File: src/rtl/branch_resolve_if.sv
// ----------------------------------------------------------------------------
// branch_resolve_if
//   Bundle between ex0 and the branch resolution unit. It carries:
//     - ex0 side (master drives): ex_valid, ex_ready, ex_pc, ex_btype, ex_cond,
//       ex_target, ex_pred_taken, ex_pred_pc
//     - resolution side (slave drives): ex_kill, the fact_* / predict_*_fail
//       BTB update bundle, redirect_valid / redirect_pc, br_cnt / miss_cnt
//   CNT_WIDTH must match the CNT_WIDTH of the branch_resolve instance.
// ----------------------------------------------------------------------------
interface branch_resolve_if #(
    parameter int CNT_WIDTH = 32
);
    logic                 ex_valid;
    logic                 ex_ready;
    logic [31:0]          ex_pc;
    logic [1:0]           ex_btype;
    logic                 ex_cond;
    logic [31:0]          ex_target;
    logic                 ex_pred_taken;
    logic [31:0]          ex_pred_pc;

    logic                 ex_kill;
    logic                 fact_valid;
    logic [31:0]          fact_pc;
    logic [31:0]          fact_tpc;
    logic                 fact_taken;
    logic                 predict_dir_fail;
    logic                 predict_add_fail;
    logic                 redirect_valid;
    logic [31:0]          redirect_pc;
    logic [CNT_WIDTH-1:0] br_cnt;
    logic [CNT_WIDTH-1:0] miss_cnt;

    modport master (
        output ex_valid, ex_ready, ex_pc, ex_btype, ex_cond, ex_target,
               ex_pred_taken, ex_pred_pc,
        input  ex_kill, fact_valid, fact_pc, fact_tpc, fact_taken,
               predict_dir_fail, predict_add_fail, redirect_valid,
               redirect_pc, br_cnt, miss_cnt
    );

    modport slave (
        input  ex_valid, ex_ready, ex_pc, ex_btype, ex_cond, ex_target,
               ex_pred_taken, ex_pred_pc,
        output ex_kill, fact_valid, fact_pc, fact_tpc, fact_taken,
               predict_dir_fail, predict_add_fail, redirect_valid,
               redirect_pc, br_cnt, miss_cnt
    );
endinterface

File: src/rtl/branch_resolve.sv
// ----------------------------------------------------------------------------
// branch_resolve
//   Execute-stage branch resolution. Compares the actual outcome of each
//   instruction leaving ex0 with the prediction it was fetched under, produces
//   the registered BTB update bundle and a one-cycle fetch redirect, and after
//   a redirect kills wrong-path instructions until the correct-path PC shows up.
//
// Ports:
//   clk   - clock
//   rstn  - asynchronous active-low reset
//   br    - branch_resolve_if.slave
//             in : ex_valid, ex_ready, ex_pc, ex_btype, ex_cond, ex_target,
//                  ex_pred_taken, ex_pred_pc
//             out: ex_kill (combinational), fact_valid, fact_pc, fact_tpc,
//                  fact_taken, predict_dir_fail, predict_add_fail,
//                  redirect_valid, redirect_pc, br_cnt, miss_cnt (registered)
// ----------------------------------------------------------------------------
module branch_resolve #(
    parameter int CNT_WIDTH = 32
) (
    input  logic            clk,
    input  logic            rstn,
    branch_resolve_if.slave br
);

    typedef enum logic {
        ST_NORMAL = 1'b0,
        ST_SQUASH = 1'b1
    } state_t;

    localparam logic [1:0] BT_NONE = 2'b00;
    localparam logic [1:0] BT_UNC  = 2'b01;
    localparam logic [1:0] BT_COND = 2'b10;
    localparam logic [1:0] BT_IND  = 2'b11;

    // Registered state
    state_t               r_state;
    logic [31:0]          r_exp_pc;
    logic                 r_fact_valid;
    logic [31:0]          r_fact_pc;
    logic [31:0]          r_fact_tpc;
    logic                 r_fact_taken;
    logic                 r_dir_fail;
    logic                 r_add_fail;
    logic                 r_redirect_valid;
    logic [31:0]          r_redirect_pc;
    logic [CNT_WIDTH-1:0] r_br_cnt;
    logic [CNT_WIDTH-1:0] r_miss_cnt;

    // Combinational resolution terms
    logic [31:0] w_fall;
    logic        w_act_taken;
    logic [31:0] w_act_next;
    logic        w_dir_fail;
    logic        w_add_fail;
    logic        w_mispred;
    logic        w_fire;
    logic        w_kill;
    logic        w_resolve;
    logic        w_is_branch;

    // Saturating increment: counters stick at all-ones instead of wrapping.
    function automatic logic [CNT_WIDTH-1:0] sat_inc(input logic [CNT_WIDTH-1:0] v);
        logic [CNT_WIDTH-1:0] one;
        one = '0;
        one[0] = 1'b1;
        if (&v) begin
            return v;
        end
        return v + one;
    endfunction

    // Sequential fall-through is the next 8-byte fetch group, not pc+4.
    assign w_fall = {br.ex_pc[31:3], 3'b000} + 32'd8;

    always_comb begin
        w_act_taken = 1'b0;
        unique case (br.ex_btype)
            BT_NONE: w_act_taken = 1'b0;
            BT_UNC:  w_act_taken = 1'b1;
            BT_COND: w_act_taken = br.ex_cond;
            BT_IND:  w_act_taken = 1'b1;
            default: w_act_taken = 1'b0;
        endcase
    end

    assign w_act_next  = w_act_taken ? br.ex_target : w_fall;
    assign w_dir_fail  = (w_act_taken != br.ex_pred_taken);
    assign w_add_fail  = w_act_taken & (br.ex_pred_pc != br.ex_target);
    // A not-taken prediction also carries a next-fetch PC; if fetch did not
    // fall through to the next group the wrong-path stream must be restarted.
    assign w_mispred   = w_dir_fail | w_add_fail |
                         (~w_act_taken & ~br.ex_pred_taken & (br.ex_pred_pc != w_fall));
    assign w_is_branch = (br.ex_btype != BT_NONE);

    assign w_fire    = br.ex_valid & br.ex_ready;
    // Kill is independent of ex_ready so a stalled wrong-path op is flagged too.
    assign w_kill    = (r_state == ST_SQUASH) & br.ex_valid & (br.ex_pc != r_exp_pc);
    assign w_resolve = w_fire & ~w_kill;

    always_ff @(posedge clk or negedge rstn) begin
        if (!rstn) begin
            r_state          <= ST_NORMAL;
            r_exp_pc         <= '0;
            r_fact_valid     <= 1'b0;
            r_fact_pc        <= '0;
            r_fact_tpc       <= '0;
            r_fact_taken     <= 1'b0;
            r_dir_fail       <= 1'b0;
            r_add_fail       <= 1'b0;
            r_redirect_valid <= 1'b0;
            r_redirect_pc    <= '0;
            r_br_cnt         <= '0;
            r_miss_cnt       <= '0;
        end else begin
            // Pulse-type outputs are only high in the cycle after a resolve.
            r_fact_valid     <= w_resolve;
            r_fact_taken     <= w_resolve & w_act_taken;
            r_dir_fail       <= w_resolve & w_dir_fail;
            r_add_fail       <= w_resolve & w_add_fail;
            r_redirect_valid <= w_resolve & w_mispred;

            if (w_resolve) begin
                r_fact_pc  <= br.ex_pc;
                r_fact_tpc <= br.ex_target;
                if (w_is_branch) begin
                    r_br_cnt <= sat_inc(r_br_cnt);
                end
                if (w_mispred) begin
                    r_miss_cnt    <= sat_inc(r_miss_cnt);
                    r_redirect_pc <= w_act_next;
                    r_state       <= ST_SQUASH;
                    r_exp_pc      <= w_act_next;
                end else begin
                    // A clean resolve means fetch is on the correct path,
                    // whether we were squashing or not.
                    r_state <= ST_NORMAL;
                end
            end
        end
    end

    assign br.ex_kill          = w_kill;
    assign br.fact_valid       = r_fact_valid;
    assign br.fact_pc          = r_fact_pc;
    assign br.fact_tpc         = r_fact_tpc;
    assign br.fact_taken       = r_fact_taken;
    assign br.predict_dir_fail = r_dir_fail;
    assign br.predict_add_fail = r_add_fail;
    assign br.redirect_valid   = r_redirect_valid;
    assign br.redirect_pc      = r_redirect_pc;
    assign br.br_cnt           = r_br_cnt;
    assign br.miss_cnt         = r_miss_cnt;

endmodule

File: src/flat_wrapper.sv
// flat-port wrapper written by rule: the top's interface ports become plain ports
module branch_resolve_flat 
#(
    parameter int CNT_WIDTH = 32
)
  (clk, rstn, br_ex_valid, br_ex_ready, br_ex_pc, br_ex_btype, br_ex_cond, br_ex_target, br_ex_pred_taken, br_ex_pred_pc, br_ex_kill, br_fact_valid, br_fact_pc, br_fact_tpc, br_fact_taken, br_predict_dir_fail, br_predict_add_fail, br_redirect_valid, br_redirect_pc, br_br_cnt, br_miss_cnt);
  branch_resolve_if #(.CNT_WIDTH(CNT_WIDTH)) br_i ();
  input  logic clk;
  input  logic rstn;
  input wire logic [$bits(br_i.ex_valid)-1:0] br_ex_valid;
  input wire logic [$bits(br_i.ex_ready)-1:0] br_ex_ready;
  input wire logic [$bits(br_i.ex_pc)-1:0] br_ex_pc;
  input wire logic [$bits(br_i.ex_btype)-1:0] br_ex_btype;
  input wire logic [$bits(br_i.ex_cond)-1:0] br_ex_cond;
  input wire logic [$bits(br_i.ex_target)-1:0] br_ex_target;
  input wire logic [$bits(br_i.ex_pred_taken)-1:0] br_ex_pred_taken;
  input wire logic [$bits(br_i.ex_pred_pc)-1:0] br_ex_pred_pc;
  output wire logic [$bits(br_i.ex_kill)-1:0] br_ex_kill;
  output wire logic [$bits(br_i.fact_valid)-1:0] br_fact_valid;
  output wire logic [$bits(br_i.fact_pc)-1:0] br_fact_pc;
  output wire logic [$bits(br_i.fact_tpc)-1:0] br_fact_tpc;
  output wire logic [$bits(br_i.fact_taken)-1:0] br_fact_taken;
  output wire logic [$bits(br_i.predict_dir_fail)-1:0] br_predict_dir_fail;
  output wire logic [$bits(br_i.predict_add_fail)-1:0] br_predict_add_fail;
  output wire logic [$bits(br_i.redirect_valid)-1:0] br_redirect_valid;
  output wire logic [$bits(br_i.redirect_pc)-1:0] br_redirect_pc;
  output wire logic [$bits(br_i.br_cnt)-1:0] br_br_cnt;
  output wire logic [$bits(br_i.miss_cnt)-1:0] br_miss_cnt;
  assign br_i.ex_valid = br_ex_valid;
  assign br_i.ex_ready = br_ex_ready;
  assign br_i.ex_pc = br_ex_pc;
  assign br_i.ex_btype = br_ex_btype;
  assign br_i.ex_cond = br_ex_cond;
  assign br_i.ex_target = br_ex_target;
  assign br_i.ex_pred_taken = br_ex_pred_taken;
  assign br_i.ex_pred_pc = br_ex_pred_pc;
  assign br_ex_kill = br_i.ex_kill;
  assign br_fact_valid = br_i.fact_valid;
  assign br_fact_pc = br_i.fact_pc;
  assign br_fact_tpc = br_i.fact_tpc;
  assign br_fact_taken = br_i.fact_taken;
  assign br_predict_dir_fail = br_i.predict_dir_fail;
  assign br_predict_add_fail = br_i.predict_add_fail;
  assign br_redirect_valid = br_i.redirect_valid;
  assign br_redirect_pc = br_i.redirect_pc;
  assign br_br_cnt = br_i.br_cnt;
  assign br_miss_cnt = br_i.miss_cnt;
  branch_resolve #(.CNT_WIDTH(CNT_WIDTH)) u_core (.clk(clk), .rstn(rstn), .br(br_i));
endmodule
File: config.mk
export PLATFORM = asap7
export DESIGN_NAME = branch_resolve_flat
export DESIGN_NICKNAME = d
export VERILOG_FILES = /design/src/rtl/branch_resolve_if.sv /design/src/rtl/branch_resolve.sv /design/src/flat_wrapper.sv
export SDC_FILE = /design/constraint.sdc
export NUM_CORES = 1
export LEC_CHECK = 0
export ABC_AREA = 0
export CAP_MARGIN = 20
export CORE_MARGIN = 1
export CORE_UTILIZATION = 50
export CORNER = TC
export DETAILED_ROUTE_END_ITERATION = 7
export DONT_BUFFER_PORTS = 1
export PLACE_DENSITY = 0.68
export RECOVER_POWER = 25
export SLEW_MARGIN = 20
export SYNTH_ARGS = -nofsm -noshare
export SYNTH_HDL_FRONTEND = slang
export SYNTH_SLANG_ARGS = --single-unit
File: constraint.sdc
# times in ps, capacitances in fF
create_clock -name clk -period 1550 [get_ports clk]
set_input_delay 310 -clock clk [delete_from_list [all_inputs] [get_ports clk]]
set_output_delay 310 -clock clk [all_outputs]
set_load 1 [all_outputs]
### Word level (Yosys, flattened, before mapping)

Cells that the tools add are included.

| word-level totals | value |
|---|---|
| latch bits | 0 |
| ROM bits | 0 |
| output and inout port bits | 166 |
| logic and storage cells | 58 |
| input bits | 104 |
| memory bits (writable) | 0 |
| register bits | 166 |
| memories kept | 0 |

| operators by class | value |
|---|---|
| add/sub/neg operators | 3 |
| multipliers | 0 |
| muxes and demuxes | 11 |
| reduce and logical (&&, ||, !) cells | 8 |
| divide/modulo/power cells | 0 |
| eq/ne operators | 9 |
| order comparisons | 0 |
| shift operators | 0 |
| bitwise logic cells | 16 |

Operators with widths:

| operator | number |
|---|---|
| $mux W32 | 3 |
| $ne A32 B32 Y1 | 3 |
| $add A32 B1 Y32 const B | 2 |
| $reduce_and A32 Y1 | 2 |
| $add A32 B4 Y32 const B | 1 |
| $and A1 B1 Y1 | 11 |
| $mux W1 | 7 |
| $reduce_and A3 Y1 | 2 |
| $eq A2 B2 Y1 const B | 2 |
| $ne A2 B2 Y1 const B | 2 |
| $not A1 Y1 | 3 |
| $pmux W1 S3 | 1 |
| $eq A2 B1 Y1 const B | 1 |
| $logic_not A2 Y1 | 1 |
| $or A1 B1 Y1 | 2 |
| $reduce_and A2 Y1 | 1 |
| $reduce_bool A2 Y1 | 1 |
| $reduce_or A2 Y1 | 1 |
| $ne A1 B1 Y1 | 1 |

### Depth between registers and ports, before layout

Gate-level depths: netlist of the first run.

| logic depth | value |
|---|---|
| word-level depth | 11 |
| mapped depth | 12 |
| depth with buffers taken out | 9 |

### Worst setup path before layout of the first run

Ideal clock, no wire load.

| timing path | value |
|---|---|
| path type | input port to output port |
| from | input port br_ex_pc[14] |
| to | output port br_ex_kill |
| data required time | 1,240.0 ps |
| cell stages on the path | 6 |
| path slack | 733.1 ps |
| data arrival time | 506.9 ps |
| path buffers | 1 |
| cells stage by stage | BUFx2 > XNOR2x2 > OR4x1 > OR5x1 > OR4x1 > AND2x2 |

| on the way | value |
|---|---|
| longest elaborated chain between the ends | 2 |

Ends and longest elaborated chain:

| item | line | RTL |
|---|---|---|
| start, declared | flat_wrapper.sv:12 | `input wire logic [$bits(br_i.ex_pc)-1:0] br_ex_pc;` |
| $ne A32 B32 Y1 | branch_resolve.sv:98 | `assign w_kill = (r_state == ST_SQUASH) & br.ex_valid & (br.ex_pc != r_exp_pc);` |
| $and A1 B1 Y1 | branch_resolve.sv:98 |  |
| end, declared | flat_wrapper.sv:18 | `output wire logic [$bits(br_i.ex_kill)-1:0] br_ex_kill;` |

No other way between the ends.

### Final worst setup path of the first run

| timing path | value |
|---|---|
| from | input port br_ex_pc[6] |
| to | register u_core.r_exp_pc[7] |

| on the way | value |
|---|---|
| longest elaborated chain between the ends | 5 |

Ends and longest elaborated chain:

| item | line | RTL |
|---|---|---|
| $add A32 B4 Y32 or $ne A32 B32 Y1 (tied branches) | branch_resolve.sv:74, branch_resolve.sv:98 |  |
| $ne A32 B32 Y1 or $and A1 B1 Y1 (tied branches) | branch_resolve.sv:93, branch_resolve.sv:98 |  |
| $and A1 B1 Y1 or $not A1 Y1 (tied branches) | branch_resolve.sv:93, branch_resolve.sv:99 |  |
| $or A1 B1 Y1 or $and A1 B1 Y1 (tied branches) | branch_resolve.sv:92, branch_resolve.sv:99 |  |
| $reduce_and A2 Y1 (no line) | -- |  |
| end signal, assigned | branch_resolve.sv:133 | `r_exp_pc <= w_act_next;` |
| end, declared | branch_resolve.sv:38 | `logic [31:0] r_exp_pc;` |

Parallel ways exist; a longest one is shown, timed or not.
A chain may end at the register's enable or synchronous reset.

==> summary.md, run 1 <==
| Metric | Value |
|---|---|
| Worst Setup Path Type | in -> reg |
| ANT nets after route | 0 |
| Seq/Total Area, Yosys | roughly two fifths |
| CTS Hold Bufs | 0 |
| Clock Latency Late Sink | 88 ps |
| Setup TNS | 0 ps |
| Largest net degree at the start of global routing | ~170 |
| Final Setup Violations | 0 |
| Grt M2 use | around 25% |
| CP Max Fanout | between 40 and 50 |
| CTS-repair resized insts | 0 |
| HPWL Detailed | 2990 um |
| Sink Count | about 170 |
| Placeable Area | ~300 um2 |
| Avg Inst Size Synth | around 0.14 um2 |
| Worst path bufs/invs | 1 |
| Period Utilization, post-route | 56.1% |
| Design Power | 0.355 mW |
| Total grt overflow | 0 |
| Most frequent cells in the layout | INVx1 (190), DFFASRHQNx1 (166), TIEHIx1 (166) |
| Max Slew Vio Count | 0 |
| Final Hold Viols | 0 |
| WP data arrival | 925 ps |
| IO Port Bufs | 0 |
| Pleak | 105 nW |
| Setup Skew | about 6.4 ps |
| Crit-path cells | AND5x2 > AND3x1 > XNOR2x2 > XOR2x2 > AND5x1 > AND5x1 > AND5x2 > BUFx3 > NOR2x2 > OAI21x1 |
| Die Span Y | 19.4 um |
| Antenna Cells | 0 |
| Status | finished clean |
| Tightest Hold Check Type | reg -> reg |
| Worst r2r src | u_core.r_exp_pc[19] |
| CTS Buf Count | 17 |
| CP peak stage delay | 109 ps |
| CP Launch Point | br_ex_pc[6] |
| Layout Cells excl Fill | around 1.4k |
| Post-synth top area share | ~41% |
| Busiest grt layer | M2 |
| Main area contributors after synthesis | DFFASRHQNx1 (41%), XNOR2x2 (12%), AND2x2 (5.7%), AO21x1 (5.6%), INVx1 (5.5%) |
| Number of max-cap violations | 0 |
| CTS Root Cell | BUFx4 |
| Critical Path RT | 1606 ps |
| Die width | 19.4 um |
| RSZ-0062 raised after global routing | false |
| CTS tree | done |
| Vias per inst | between 7 and 8 |
| Io pins | 270 |
| Hold_ws | roughly 60 ps |
| Syn Inst Count | around 1.1k |
| Ys Warns | 1 |
| Placed Cells incl. Taps | between 1k and 1.5k |
| Row count | 64 |
| Worst slew pin tran | 226 ps |
| Routed via count | 10.6k |
| Min cycle time layout | 869 ps |
| Worst Min Path Start | u_core.r_exp_pc[21] |
| Pre-CTS setup slack | 617 ps |
| RePlAce Congestion | 0.629 |
| Final WS setup | 681 ps |
| Crit path capture type | register |
| PD cells | 2150 nW/um2 |
| First-pass GRT wire length | 5610 um |
| Post-synth top area cell | DFFASRHQNx1 |
| Total die area | 378 um2 |
| 1st-pass router iterations | 4 |
| Starting density of the core | roughly 50% |
| Slowest CP cell | NOR2x2 |
| Setup repair bufs after CTS | 0 |
| Peak Freq | 1150 MHz |
| Wire per inst | 2.79 um |
| M3 GRT Util | 23.1% |
| Total Routing Usage GR | 12.1% |
| Final core occ | a little over half |
| Ratio of cells with drive above 1 in the final layout | about 25% |
| M4 Use GR | 5.88% |
| DRC | 0 |
| Syn-to-layout area delta | 8.53% |
| Clock buffer depth | 2 |
| NumNets Final | 1344 |
| Routed Wire Length | 3850 um |
| Max IR drop VDD | around 0.73 mV |
| Vias in the first global route | 9284 |
| H-tree Lvls | 4 |
| Slew HR | 29.5% |
| Fin area | 165 um2 |
| Crit start category | input pin |
| Reg clk slew, reported paths | between 15 and 20 ps |
| Cell variety after synth | 38 |
| CP delay by family, top | simple AND/OR/NAND/NOR gates |
| Cell Area, Synth | 152 um2 |
| Initial DRC Count | 192 |
| Most common cell after layout, fill and taps aside | INVx1 |
| Yosys reg bits | roughly 170 |
| Post-DP Area | 160 um2 |
report_power, final:
part / switching (mW) / internal (mW)
sequential: 0.0175 / 0.134
combinational: 0.0462 / 0.0509
clock: 0.0557 / 0.0507
synth_stat cells (all sizes together):
library cell / count
XOR2: 15
AND3: 27
NOR2: 50
AO22: 1
OAI22: 1
OAI21: 42
NAND2: 7
INV: 191
OR4: 38
OA21: 19
AND4: 29
AND5: 13
AO221: 2
NOR3: 4
AOI221: 1
AOI22: 7
OA211: 4
OR5: 14
OR3: 69
AO21: 98
OR2: 13
AOI211: 2
TIEHI: 1
AND2: 100
AOI21: 7
BUF: 56
OA22: 4
XNOR2: 122
DFFASRHQN: 166
NAND3: 3
worst register-to-register path: stages (launching register included):
cell and delay, ps:
DFFASRHQNx1 73, XNOR2x2 45, OR4x1 37, OR4x1 42
OR4x1 51, AO221x1 88, BUFx3 63, NOR2x2 98
OA21x2 62
registers in the layout, indices dropped and copies added, names as in the netlist:
| name | cells |
|---|---|
| u_core.br.fact_taken | 1 |
| u_core.br.redirect_valid | 1 |
| u_core.br.fact_valid | 1 |
| u_core.br.miss_cnt | 32 |
| u_core.r_exp_pc | 32 |
| u_core.r_state | 1 |
| u_core.br.fact_pc | 32 |
| u_core.br.predict_add_fail | 1 |
| u_core.br.br_cnt | 32 |
| u_core.br.predict_dir_fail | 1 |
| u_core.br.fact_tpc | 32 |
per-layer routing:
layer	up-vias	part of all wire (%)	wire, um
M1	3706	-	-
M2	5881	33	1270
M3	804	47	1790
M4	189	13	513
M5	0	7.2	277
M6	0	0	0
M7	-	0	0
worst paths after layout:
| path | end | slack (ps) | depth (start not counted) |
|---|---|---|---|
| worst max-delay path | u_core.r_exp_pc[7] | 681 | 10 |
| worst min-delay path | u_core.r_exp_pc[21] | 59 | 1 |
| worst max register to register | u_core.r_exp_pc[0] | 970 | 8 |
| worst min register to register | u_core.r_exp_pc[21] | 59 | 1 |
| max in group asynchronous | u_core.br.fact_pc[18] | 1288 | 0 |
| min in group asynchronous | u_core.br.miss_cnt[27] | 198 | 0 |
area by class of cell:
cell class,instances,area (um2)
tap,128,3.73
multi-input combinational,692,76.3
clock inverter,15,2.29
fill,1648,135
timing repair buffer,6,0.991
sequential,166,62.9
tie,166,7.26
inverter,191,8.37
clock buffer,17,3.37
logic make-up (layout without fill, tap and decap cells):
group	Yosys count	after routing	share of synthesized area, %
DFF	166	166	41.3
buffers and inverters	247	229	8.53
and+or+nand+nor	367	367	22.9
AOI/OAI and AO/OA	188	188	12.8
xor gates and xnor gates	137	137	14.5
other	1	166	0.0287
(Power assumes the default switching activity.)
==> run 2, diff against run 1 <==
clock period = 820 ps   (was 1550 ps; I/O delays follow)
==> summary.md, run 2 (same netlist as run 1, synthesis figures left out) <==
| Metric | Value |
|---|---|
| First-pass GRT wire length | 5660 um (+0.91%) |
| Peak Freq | 1660 MHz |
| CTS Root Cell | BUFx4 |
| Die Span Y | 19.4 um (unchanged) |
| Critical Path RT | 876 ps (-730 ps) |
| Vias in the first global route | 9582 (+3.2%) |
| CTS-repair resized insts | 0 (unchanged) |
| Most common cell after layout, fill and taps aside | INVx1 |
| Worst Setup Path Type | in -> reg |
| Reg2reg path depth | 8 (unchanged) |
| IO Port Bufs | 0 (unchanged) |
| CTS Buf Count | 17 (unchanged) |
| Status | finished clean |
| RSZ-0062 raised after global routing | false |
| Slew HR | 17.5% (-12 points) |
| Min cycle time layout | 603 ps |
| Routed Wire Length | 3890 um (+1.0%) |
| Setup TNS | 0 ps (unchanged) |
| Reg clk slew, reported paths | 18 ps (about the same) |
| Tightest Hold Check Type | in -> async |
| RePlAce Congestion | 0.630 (+0.14%) |
| CP Max Fanout | 37 (-18%) |
| Period Utilization, post-route | 73.6% |
| Row count | 64 (unchanged) |
| Top routing layer in use | M5 |
| Io pins | 270 (unchanged) |
| CTS tree | done |
| WL M3 | 1800 um (+0.45%) |
| Crit start category | input pin |
| Syn-to-layout area delta | 7.84% |
| Antenna Cells | 0 (unchanged) |
| Setup repair bufs after CTS | 0 (unchanged) |
| Number of max-cap violations | 0 (unchanged) |
| Sink Count | 166 (unchanged) |
| Clock Latency Late Sink | 88 ps (about the same) |
| Total Routing Usage GR | 12.2% (+0.14 points) |
| Largest net degree at the start of global routing | 167 (unchanged) |
| Die width | 19.4 um (unchanged) |
| Post-DP Area | 159 um2 (-0.24%) |
| Ratio of cells with drive above 1 in the final layout | 25.2% (unchanged) |
| Pre-CTS setup slack | 144 ps (-473 ps) |
| Max Slew Vio Count | 0 (unchanged) |
| Total grt overflow | 0 (unchanged) |
| Setup Skew | 6.52 ps (+0.162 ps) |
| HPWL Detailed | 3010 um (+0.83%) |
| Clock buffer depth | 2 (unchanged) |
| 1st-pass router iterations | 4 (unchanged) |
| Fin area | 164 um2 (-0.64%) |
| Layout Cells excl Fill | 1381 (unchanged) |
| Starting density of the core | 50.7% (unchanged) |
| NumNets Final | 1344 (unchanged) |
| PD cells | 4090 nW/um2 (+90%) |
| Pleak | 105 nW (-0.53%) |
| Placeable Area | 300 um2 (unchanged) |
| H-tree Lvls | 4 (unchanged) |
| CTS Hold Bufs | 0 (unchanged) |
| Crit path capture type | register |
| Initial DRC Count | 263 (+37%) |
| Routed via count | 10.6k (-0.15%) |
| ANT nets after route | 0 (unchanged) |
| Most frequent cells in the layout | INVx1 (190), DFFASRHQNx1 (166), TIEHIx1 (166) |
| Placed Cells incl. Taps | 1348 (-0.074%) |
| M2 Routed Length | 1290 um (+1.4%) |
| Final Setup Violations | 0 (unchanged) |
| Vias per inst | 7.65 (-0.15%) |
| Max IR drop VDD | 1.35 mV (+86%) |
| Final WS setup | 217 ps (-464 ps) |
| Reg2reg setup slack | 247 ps (-723 ps) |
| Worst slew pin tran | 264 ps (+38.6 ps) |
| WP data arrival | 659 ps (-266 ps) |
| DRC | 0 (unchanged) |
| Wire per inst | 2.82 um (+1.0%) |
| Total die area | 378 um2 (unchanged) |
| Routed wl M4 | 527 um (+2.7%) |
| Final Hold Viols | 0 (unchanged) |
## run 2: metrics by stage
| stage | power [mW] | hold slack (ps) | util [%] |
|---|---|---|---|
| final | 0.671 | 52.0 | 54.6 |
| after global placement | 0.473 | 58.6 | 53.0 |
| after detailed placement | 0.474 | 59.7 | 53.0 |
| after floorplan | 0.453 | 56.4 | - |
| after CTS | 0.673 | 50.4 | 54.6 |
| after global routing | 0.691 | 46.2 | 54.6 |
## run 2: worst max-delay path: stages
cell     delay, ps
AND5x2          54
AND3x1          71
XNOR2x2         51
XOR2x2          34
AND5x1          37
AND5x1          43
AND5x2          63
NOR2x2          85
OAI21x1         31
## run 2: final timing paths
path,start,to
worst max-delay path,br_ex_pc[6],u_core.r_exp_pc[25]
worst min-delay path,rstn,u_core.br.miss_cnt[27]
worst max register to register,u_core.r_exp_pc[6],u_core.r_exp_pc[1]
worst min register to register,u_core.r_exp_pc[21],u_core.r_exp_pc[21]
max in group asynchronous,rstn,u_core.br.fact_pc[14]
min in group clk,u_core.r_exp_pc[21],u_core.r_exp_pc[21]
## run 2: cell type report
cell class | count | area [um2]
clock buffers | 22 | 3.97
clock inverters | 10 | 0.875
fillers | 1610 | 136
inverters | 191 | 8.37
multi-input cells | 692 | 76.3
flip-flops and latches | 166 | 62.9
well taps | 128 | 3.73
tie cells | 166 | 7.26
repair buffers | 6 | 0.758
## run 2: where the power goes
group          switching, mW  internal (mW)  total (mW)
clock                 0.0969          0.104       0.201
sequential            0.0336          0.253       0.287
combinational         0.0878         0.0955       0.183
total                  0.218          0.453       0.671
## run 2: per-layer routing
layer  vias up  global-route usage (%)
M1        3707                       -
M2        5827                    24.5
M3         830                    23.8
M4         200                    6.50
M5           0                    5.43
M6           0                       0
M7           -                       0
==> run 3, diff against run 2 <==
clock period = 600 ps   (was 820 ps; I/O delays follow)
==> summary.md, run 3 (same netlist as run 1, synthesis figures left out) <==
| Metric | Value |
|---|---|
| Ratio of cells with drive above 1 in the final layout | 25.8% (+0.59 points) |
| Row count | 64 (unchanged) |
| Min cycle time layout | 496 ps |
| Status | finished clean |
| CP peak stage delay | 72 ps (-14 ps) |
| CTS-repair resized insts | 0 (unchanged) |
| Number of max-cap violations | 0 (unchanged) |
| CTS Hold Bufs | 0 (unchanged) |
| Clock Latency Late Sink | 88 ps (about the same) |
| PD cells | 5600 nW/um2 (+37%) |
| R2r endpoint | u_core.br.br_cnt[30] |
| Worst Setup Path Type | reg -> reg |
| Vias in the first global route | 9411 (-1.8%) |
| Crit path capture type | register |
| Most frequent cells in the layout | INVx1 (190), DFFASRHQNx1 (166), TIEHIx1 (166) |
| DRC | 0 (unchanged) |
| Routed Wire Length | 3860 um (-0.87%) |
| Reg2reg path depth | 9 (+1) |
| Vias per inst | 7.61 (-0.55%) |
| Max IR drop VDD | 2.02 mV (+49%) |
| ANT nets after route | 0 (unchanged) |
| Final Hold Viols | 0 (unchanged) |
| Setup TNS | 0 ps (unchanged) |
| Final Setup Violations | 0 (unchanged) |
| Reg clk slew, reported paths | 17 ps (about the same) |
| RePlAce Congestion | 0.598 (-5.1%) |
| Crit-path cells | XNOR2x2 > OR4x1 > OR4x1 > OR4x1 > AO21x2 > OR4x1 > OR3x1 > OR4x1 > XNOR2x2 |
| Design Power | 0.927 mW (+38%) |
| Total grt overflow | 0 (unchanged) |
| Tightest Hold Check Type | in -> async |
| Setup Skew | 6.71 ps (+0.188 ps) |
| Die width | 19.4 um (unchanged) |
| Largest net degree at the start of global routing | 167 (unchanged) |
| Initial DRC Count | 268 (+1.9%) |
| NumNets Final | 1354 (+0.74%) |
| 1st-pass router iterations | 4 (unchanged) |
| Total Routing Usage GR | 12.1% (-0.10 points) |
| RSZ-0062 raised after global routing | false |
| Io pins | 270 (unchanged) |
| Wire per inst | 2.77 um (-1.6%) |
| Starting density of the core | 50.7% (unchanged) |
| Clock buffer depth | 2 (unchanged) |
| Reg2reg setup slack | 104 ps (-143 ps) |
| H-tree Lvls | 4 (unchanged) |
| Placeable Area | 300 um2 (unchanged) |
| Max Slew Vio Count | 0 (unchanged) |
| WP data arrival | 564 ps (-95 ps) |
| Slew HR | 8.22% (-9.2 points) |
| Period Utilization, post-route | 82.7% |
| Syn-to-layout area delta | 8.69% |
| Most common cell after layout, fill and taps aside | INVx1 |
| Die Span Y | 19.4 um (unchanged) |
| Sink Count | 166 (unchanged) |
| Setup repair bufs after CTS | 0 (unchanged) |
| Pleak | 107 nW (+2.3%) |
| Routed via count | 10.6k (+0.17%) |
| CTS tree | done |
| Total die area | 378 um2 (unchanged) |
| CTS Buf Count | 17 (unchanged) |
| Peak Freq | 2020 MHz |
| HPWL Detailed | 3020 um (+0.12%) |
| Worst r2r src | u_core.r_exp_pc[19] |
| Critical Path RT | 667 ps (-208 ps) |
| Worst slew pin tran | 294 ps (+29.6 ps) |
| Slowest CP cell | DFFASRHQNx1 |
| CP most frequent cell | OR4x1 |
| IO Port Bufs | 0 (unchanged) |
| First-pass GRT wire length | 5610 um (-0.94%) |
| Crit start category | register |
| CP Max Fanout | 8 (-78%) |
| Antenna Cells | 0 (unchanged) |
| CTS Root Cell | BUFx4 |
## run 3: changes by cell type in the layout (fill, tap and decap cells not counted), sizes merged
cell / delta
BUF: +11
INV: -1
## run 3: report_power, final
part / internal, mW / switching [mW] / leakage, nW
logic: 0.132 / 0.120 / 71.1
clock network: 0.152 / 0.131 / 7.20
registers: 0.347 / 0.0453 / 28.7
total: 0.630 / 0.296 / 107
## run 3: metal layers
| metal | up-vias | wire, um | share of wire, % | track usage, % |
|---|---|---|---|---|
| M3 | 813 | 1780 | 46 | 23.2 |
| M1 | 3727 | - | - | - |
| M2 | 5818 | 1260 | 33 | 24.9 |
| M7 | - | 0 | 0 | 0 |
| M5 | 4 | 306 | 7.9 | 5.71 |
| M4 | 218 | 516 | 13 | 6.09 |
| M6 | 2 | 1 | 0.026 | 0 |
## run 3: critical path, delay by kind of cell (launching register included)
kind / cells / cell delay [ps]
XOR/XNOR: 2 / 74
AND/OR/NAND/NOR: 6 / 283
flip-flops: 1 / 72
AO/OA/AOI/OAI: 1 / 42
## run 3: area by class of cell
type                    count  area (um2)
clock inverters             9       0.802
inverters                 191        8.37
tie cells                 166        7.26
fillers                  1631         135
well taps                 128        3.73
repair buffers             16        1.81
multi-input cells         692        76.3
flip-flops and latches    166        62.9
clock buffers              23        4.27
## run 3: metrics by stage
stage                     setup WS [ps]  hold WS, ps  cell area (um2)  util (%)  instances
after floorplan                    63.8         56.4              159         -       1271
after global placement             56.1         58.8              160      53.4       1359
after detailed placement           51.7         59.3              160      53.4       1359
after CTS                           106         7.92              165      55.1       1391
after global routing               89.9         3.85              165      55.1       1391
final                               104         9.50              165      55.1       1391
## run 3: how the worst max path moves through the flow
stage | start | to | slack (ps) | cells past startpoint
3_5_place_dp | br_ex_pc[6] | u_core.br.miss_cnt[22] | 52 | 11
6_report | u_core.r_exp_pc[19] | u_core.br.br_cnt[30] | 104 | 9
4_1_cts | u_core.r_exp_pc[19] | u_core.br.br_cnt[30] | 106 | 9
5_1_grt | u_core.br.miss_cnt[4] | u_core.br.miss_cnt[22] | 90 | 9
3_3_place_gp | br_ex_pc[7] | u_core.br.miss_cnt[22] | 56 | 11
2_1_floorplan | br_ex_pc[9] | u_core.r_exp_pc[10] | 64 | 12
